### config.mk
export PLATFORM = ihp-sg13g2
export DESIGN_NAME = tlul_socket_1n
export DESIGN_NICKNAME = d
export VERILOG_FILES = /design/src/rtl/tlul_socket_1n.sv
export SDC_FILE = /design/constraint.sdc
export NUM_CORES = 1
export LEC_CHECK = 0
export ABC_AREA = 1
export ABC_CLOCK_PERIOD_IN_PS = 1600
export BUFFER_PORTS_ARGS = -buffer_cell sg13g2_buf_2
export CORE_AREA = 24 24 197 200
export CTS_CLUSTER_DIAMETER = 80
export DETAILED_ROUTE_END_ITERATION = 16
export DIE_AREA = 0 0 221 224
export PLACE_DENSITY = 0.58
export REMOVE_ABC_BUFFERS = 1
export SLEW_MARGIN = 20
export SYNTH_ARGS = -nofsm -noshare
export SYNTH_HDL_FRONTEND = slang
export SYNTH_SLANG_ARGS = --single-unit
export TNS_END_PERCENT = 30
### constraint.sdc
create_clock -name clk -period 1.6 [get_ports clk]
set_input_delay 0.08 -clock clk [delete_from_list [all_inputs] [get_ports clk]]
set_output_delay 0.08 -clock clk [all_outputs]
set_load 0.01 [all_outputs]
### src/rtl/tlul_socket_1n.sv
// tlul_socket_1n: 1-to-N TL-UL socket with address decode and in-order outstanding tracking.
// Define TLUL_SOCKET_ERR_RESP_EN to answer unmapped requests internally; otherwise they go to slave NUM_SLAVES-1.
module tlul_socket_1n #(
  parameter int NUM_SLAVES = 4,
  parameter int ADDR_WIDTH = 32,
  parameter int DATA_WIDTH = 32,
  parameter int MASK_WIDTH = DATA_WIDTH / 8,
  parameter int SIZE_WIDTH = 3,
  parameter int SRC_WIDTH = 2,
  parameter int SINK_WIDTH = 1,
  parameter int OPCODE_WIDTH = 3,
  parameter int PARAM_WIDTH = 3,
  parameter int MAX_OUTSTANDING = 4,
  parameter logic [NUM_SLAVES*ADDR_WIDTH-1:0] SLAVE_BASE = {NUM_SLAVES{32'h0}},
  parameter logic [NUM_SLAVES*ADDR_WIDTH-1:0] SLAVE_MASK = {NUM_SLAVES{32'hFFFF_F000}}
) (
  input  logic clk,
  input  logic reset_n,
  input  logic a_valid,
  output logic a_ready,
  input  logic [OPCODE_WIDTH-1:0] a_opcode,
  input  logic [PARAM_WIDTH-1:0] a_param,
  input  logic [SIZE_WIDTH-1:0] a_size,
  input  logic [SRC_WIDTH-1:0] a_source,
  input  logic [ADDR_WIDTH-1:0] a_address,
  input  logic [MASK_WIDTH-1:0] a_mask,
  input  logic [DATA_WIDTH-1:0] a_data,
  output logic d_valid,
  input  logic d_ready,
  output logic [OPCODE_WIDTH-1:0] d_opcode,
  output logic [PARAM_WIDTH-1:0] d_param,
  output logic [SIZE_WIDTH-1:0] d_size,
  output logic [SRC_WIDTH-1:0] d_source,
  output logic [SINK_WIDTH-1:0] d_sink,
  output logic [DATA_WIDTH-1:0] d_data,
  output logic d_error,
  output logic [NUM_SLAVES-1:0] a_valid_out,
  input  logic [NUM_SLAVES-1:0] a_ready_out,
  output logic [NUM_SLAVES*OPCODE_WIDTH-1:0] a_opcode_out,
  output logic [NUM_SLAVES*PARAM_WIDTH-1:0] a_param_out,
  output logic [NUM_SLAVES*SIZE_WIDTH-1:0] a_size_out,
  output logic [NUM_SLAVES*SRC_WIDTH-1:0] a_source_out,
  output logic [NUM_SLAVES*ADDR_WIDTH-1:0] a_address_out,
  output logic [NUM_SLAVES*MASK_WIDTH-1:0] a_mask_out,
  output logic [NUM_SLAVES*DATA_WIDTH-1:0] a_data_out,
  input  logic [NUM_SLAVES-1:0] d_valid_in,
  output logic [NUM_SLAVES-1:0] d_ready_in,
  input  logic [NUM_SLAVES*OPCODE_WIDTH-1:0] d_opcode_in,
  input  logic [NUM_SLAVES*PARAM_WIDTH-1:0] d_param_in,
  input  logic [NUM_SLAVES*SIZE_WIDTH-1:0] d_size_in,
  input  logic [NUM_SLAVES*SRC_WIDTH-1:0] d_source_in,
  input  logic [NUM_SLAVES*SINK_WIDTH-1:0] d_sink_in,
  input  logic [NUM_SLAVES*DATA_WIDTH-1:0] d_data_in,
  input  logic [NUM_SLAVES-1:0] d_error_in
);
  localparam int TW = $clog2(NUM_SLAVES + 1);
  localparam int CW = $clog2(MAX_OUTSTANDING + 1);
  logic [TW-1:0] dest, tgt;
  logic [CW-1:0] out_cnt;
  logic dest_err, err_idle, accept, a_fire, d_fire;
`ifdef TLUL_SOCKET_ERR_RESP_EN
  localparam logic [TW-1:0] ERR = TW'(NUM_SLAVES);
  localparam logic [TW-1:0] DEF = ERR;
  localparam logic [0:0] IDLE = 1'b0;
  localparam logic [0:0] RESP = 1'b1;
  logic [0:0] err_state;
  logic [OPCODE_WIDTH-1:0] err_opcode;
  logic [SRC_WIDTH-1:0] err_source;
  logic [SIZE_WIDTH-1:0] err_size;
  assign dest_err = dest == ERR;
  assign err_idle = err_state == IDLE;
  always_ff @(posedge clk or negedge reset_n)
    if (!reset_n) begin
      err_state <= IDLE;
      err_opcode <= '0;
      err_source <= '0;
      err_size <= '0;
    end else if (err_state == IDLE && a_fire && dest_err) begin
      err_state <= RESP;
      err_opcode <= (a_opcode == OPCODE_WIDTH'(4)) ? OPCODE_WIDTH'(1) : '0;
      err_source <= a_source;
      err_size <= a_size;
    end else if (err_state == RESP && d_ready) err_state <= IDLE;
`else
  localparam logic [TW-1:0] DEF = TW'(NUM_SLAVES - 1);
  assign dest_err = 1'b0;
  assign err_idle = 1'b1;
`endif
  // Scan downward so the lowest-indexed hit is the one that sticks.
  always_comb begin
    dest = DEF;
    for (int i = NUM_SLAVES - 1; i >= 0; i--)
      if ((a_address & SLAVE_MASK[i*ADDR_WIDTH +: ADDR_WIDTH]) == SLAVE_BASE[i*ADDR_WIDTH +: ADDR_WIDTH]) dest = TW'(i);
  end
  assign accept = (out_cnt == '0) || (dest == tgt && !dest_err && out_cnt < CW'(MAX_OUTSTANDING));
  always_comb begin
    a_valid_out = '0;
    a_ready = 1'b0;
    for (int i = 0; i < NUM_SLAVES; i++)
      if (reset_n && dest == TW'(i)) begin
        a_valid_out[i] = a_valid & accept;
        a_ready = accept & a_ready_out[i];
      end
    if (reset_n && dest_err) a_ready = accept & err_idle;
  end
  assign a_opcode_out = reset_n ? {NUM_SLAVES{a_opcode}} : '0;
  assign a_param_out = reset_n ? {NUM_SLAVES{a_param}} : '0;
  assign a_size_out = reset_n ? {NUM_SLAVES{a_size}} : '0;
  assign a_source_out = reset_n ? {NUM_SLAVES{a_source}} : '0;
  assign a_address_out = reset_n ? {NUM_SLAVES{a_address}} : '0;
  assign a_mask_out = reset_n ? {NUM_SLAVES{a_mask}} : '0;
  assign a_data_out = reset_n ? {NUM_SLAVES{a_data}} : '0;
  always_comb begin
    d_valid = 1'b0;
    d_opcode = '0;
    d_param = '0;
    d_size = '0;
    d_source = '0;
    d_sink = '0;
    d_data = '0;
    d_error = 1'b0;
    d_ready_in = '0;
    for (int i = 0; i < NUM_SLAVES; i++)
      if (reset_n && tgt == TW'(i)) begin
        d_valid = d_valid_in[i];
        d_opcode = d_opcode_in[i*OPCODE_WIDTH +: OPCODE_WIDTH];
        d_param = d_param_in[i*PARAM_WIDTH +: PARAM_WIDTH];
        d_size = d_size_in[i*SIZE_WIDTH +: SIZE_WIDTH];
        d_source = d_source_in[i*SRC_WIDTH +: SRC_WIDTH];
        d_sink = d_sink_in[i*SINK_WIDTH +: SINK_WIDTH];
        d_data = d_data_in[i*DATA_WIDTH +: DATA_WIDTH];
        d_error = d_error_in[i];
        d_ready_in[i] = d_ready;
      end
`ifdef TLUL_SOCKET_ERR_RESP_EN
    if (reset_n && tgt == ERR) begin
      d_valid = err_state;
      d_opcode = err_opcode;
      d_size = err_size;
      d_source = err_source;
      d_error = err_state;
    end
`endif
  end
  assign a_fire = a_valid & a_ready;
  assign d_fire = d_valid & d_ready;
  always_ff @(posedge clk or negedge reset_n)
    if (!reset_n) begin
      out_cnt <= '0;
      tgt <= '0;
    end else begin
      if (a_fire) tgt <= dest;
      if (a_fire && !d_fire) out_cnt <= out_cnt + 1'b1;
      else if (d_fire && !a_fire) out_cnt <= out_cnt - 1'b1;
    end
endmodule

==> flow_summary.yaml <==
floorplan:
  core.rowCount: 45
  dieHeight_um: 224
  io_pins: 642
  die_area_um2: 49500
  die-width_um: 221
  taps: 0
  core_um2: 29400
  floorplan.initialDensity: 0.159
synthesis:
  ys_seq_elements: 4
  synth_cell_types: 18
  synth_area_um2: 4680
  yosys_warnings: 1
  synth_top_area_share: 0.400
  synthTopCellsByArea: "buf_1 40%, nand2_1 21%, inv_1 16%, o21ai_1 9.5%, dfrbpq_1 4.2%"
  syn_avg_cell_area_um2: 7.46
  syn_inst: 627
  synth_area_leader_cell: "buf_1"
  yosysSeqAreaShare: 0.0419
layout:
  num-nets-final: 1220
  final_common_cell: "buf_2"
  antenna_cells: 0
  drive_above_1_share: 0.600
  nFillCells: 2129
  area_delta_synth_final_pct: 72.0
  mostFrequentLayoutCells: "545 x buf_2, 138 x nand2_1, 134 x inv_1"
drt:
  vias: 4050
  drc_errors: 0
  drt_iter0_markers: 122
  avgRoutedWirePerCell_um: 32.6
  firstDrtPassIters: 4
  ant_nets: 0
  drt-total-wl_um: 30900
  post_drt_via_cell_ratio: 4.28
clock_network:
  cts_tree: "done"
  clk_latency_ps: 120
  cts_repair_resize_count: 0
  cts-root-buf: "buf_8"
  cts_made_buffers: 3
  cts.sinks: 4
  postCtsSetupRepairBufs: 0
  clock_path_buffers: 2
  cts_max_level: 1
  cts_hold_buf: 0
  clk_pin_slew_worst_paths_ps: 20
worst_setup_path:
  cp-startpoint: "tgt[0]$_DFFE_PN0P_"
  end_kind: "primary output"
  critPathKind: "register to primary output"
  start_kind: "register"
  worstReg2RegStart: "tgt[0]$_DFFE_PN0P_"
  arrival_ps: 1300
  path_max_fanout: 8
  critPathRequiredTime_ps: 1520
hold_path:
  hold_path.class: "input pin to asynchronous set/reset pin"
place:
  place_hpwl_um: 29200
  port_buffers: 543
  gp_congestion: 0.725
timing:
  rsz0062_at_grt: "no"
  finalCritPeriodShare: 0.861
  period_minus_slack_ps: 1380
  final-hold-violation-count: 0
  fin_setup_tns_ps: 0
  maxSlewHeadroom: 0.926
  drv_fanout: 0
  setup_viol: 0
  max_freq_mhz: 726
  finClkSkew_ps: 0.431
  worstMarginPinSlew_ps: 186
  finalMaxSlewViolations: 0
global_routing:
  grt_max_degree: 9
  grt_use_total: 0.0770
  grt_antenna_before_repair: 0
  grt_pass1_wl_um: 40200
  grt_pass1_vias: 4251
  grt_overflow_total: 0
run_status:
  status: "finished clean"
flow_run:
  cap_violations: 0
pwr:
  total_power_mw: 1.89
  p_leak_nw: 1380
  ir_worst_vdd_v: 0.00461
  p_per_area_nw_per_um2: 235
report_power, final:
group          total [mW]  switching [mW]  internal, mW
Sequential          0.231          0.0281         0.203
Combinational        1.49           0.850         0.638
Clock               0.173          0.0348         0.137
stage by stage:
| step | setup WS [ps] | util | cell area, um2 | std cells | hold WS (ps) |
|---|---|---|---|---|---|
| after floorplan | -240 | - | 2820 | 371 | 177 |
| after global placement | 192 | 0.271 | 7970 | 944 | 287 |
| after detailed placement | 169 | 0.271 | 7970 | 944 | 287 |
| after CTS | 185 | 0.274 | 8040 | 947 | 221 |
| after global routing | 56.9 | 0.274 | 8040 | 947 | 227 |
| final | 222 | 0.274 | 8040 | 947 | 224 |
path summary, 6_finish.rpt:
path | endpoint | slack (ps) | cells past startpoint
setup / recovery | d_data[6] | 220 | 8
hold reg to reg | out_cnt[2]$_DFFE_PN0P_ | 290 | 2
max in group asynchronous | out_cnt[0]$_DFFE_PN0P_ | 1360 | 1
hold / removal | tgt[0]$_DFFE_PN0P_ | 220 | 1
min in group clk | out_cnt[2]$_DFFE_PN0P_ | 290 | 2
setup reg to reg | out_cnt[2]$_DFFE_PN0P_ | 340 | 10
cell families after synthesis:
family          after synthesis  share of synthesized area
compound gates               49                     0.0950
flops                         4                     0.0419
buf+inv                     393                      0.558
xor+xnor                      1                    0.00310
other cells                   1                    0.00155
simple gates                179                      0.300
routing by layer:
layer / GRT usage / share of wire / vias to the layer above / routed length [um]
Metal2: 0.182 / 0.52 / 1803 / 16000
Metal5: 0 / 0 / - / 0
Metal4: 0.00140 / 0.010 / 0 / 309
Metal3: 0.129 / 0.47 / 51 / 14600
Metal1: - / - / 2196 / -
critical path, cell delays in order (launching register included):
cell and delay [ps]:
dfrbpq_1 200, nand2_1 130, inv_1 160, buf_4 160
buf_1 110, buf_1 160, nand2_1 80, o21ai_1 50
buf_2 120
state kept, by name (all words and copies together), names as in the netlist:
signal	cells
out_cnt	3
tgt	1
Yosys cell counts:
cell      number
nor3_2         1
nor2b_1        1
and2_1         1
nor2_2         6
nand2_1      138
xnor2_1        1
or2_1          1
inv_1        134
dfrbpq_1       4
o21ai_1       49
nor2b_2        2
nor2_1         9
buf_1        258
buf_2          1
nand2_2       10
tielo          1
nand3_1        9
and3_1         1
final cells by class:
type / count / area [um2] / share of cell area
Timing Repair Buffer: 573 / 5150 / 0.641
Multi-Input combinational cell: 229 / 1860 / 0.232
Inverter: 134 / 729 / 0.0907
Sequential cell: 4 / 196 / 0.0244
Clock buffer: 3 / 70.8 / 0.00880
Tie cell: 4 / 29.0 / 0.00361
(Power assumes the default switching activity.)
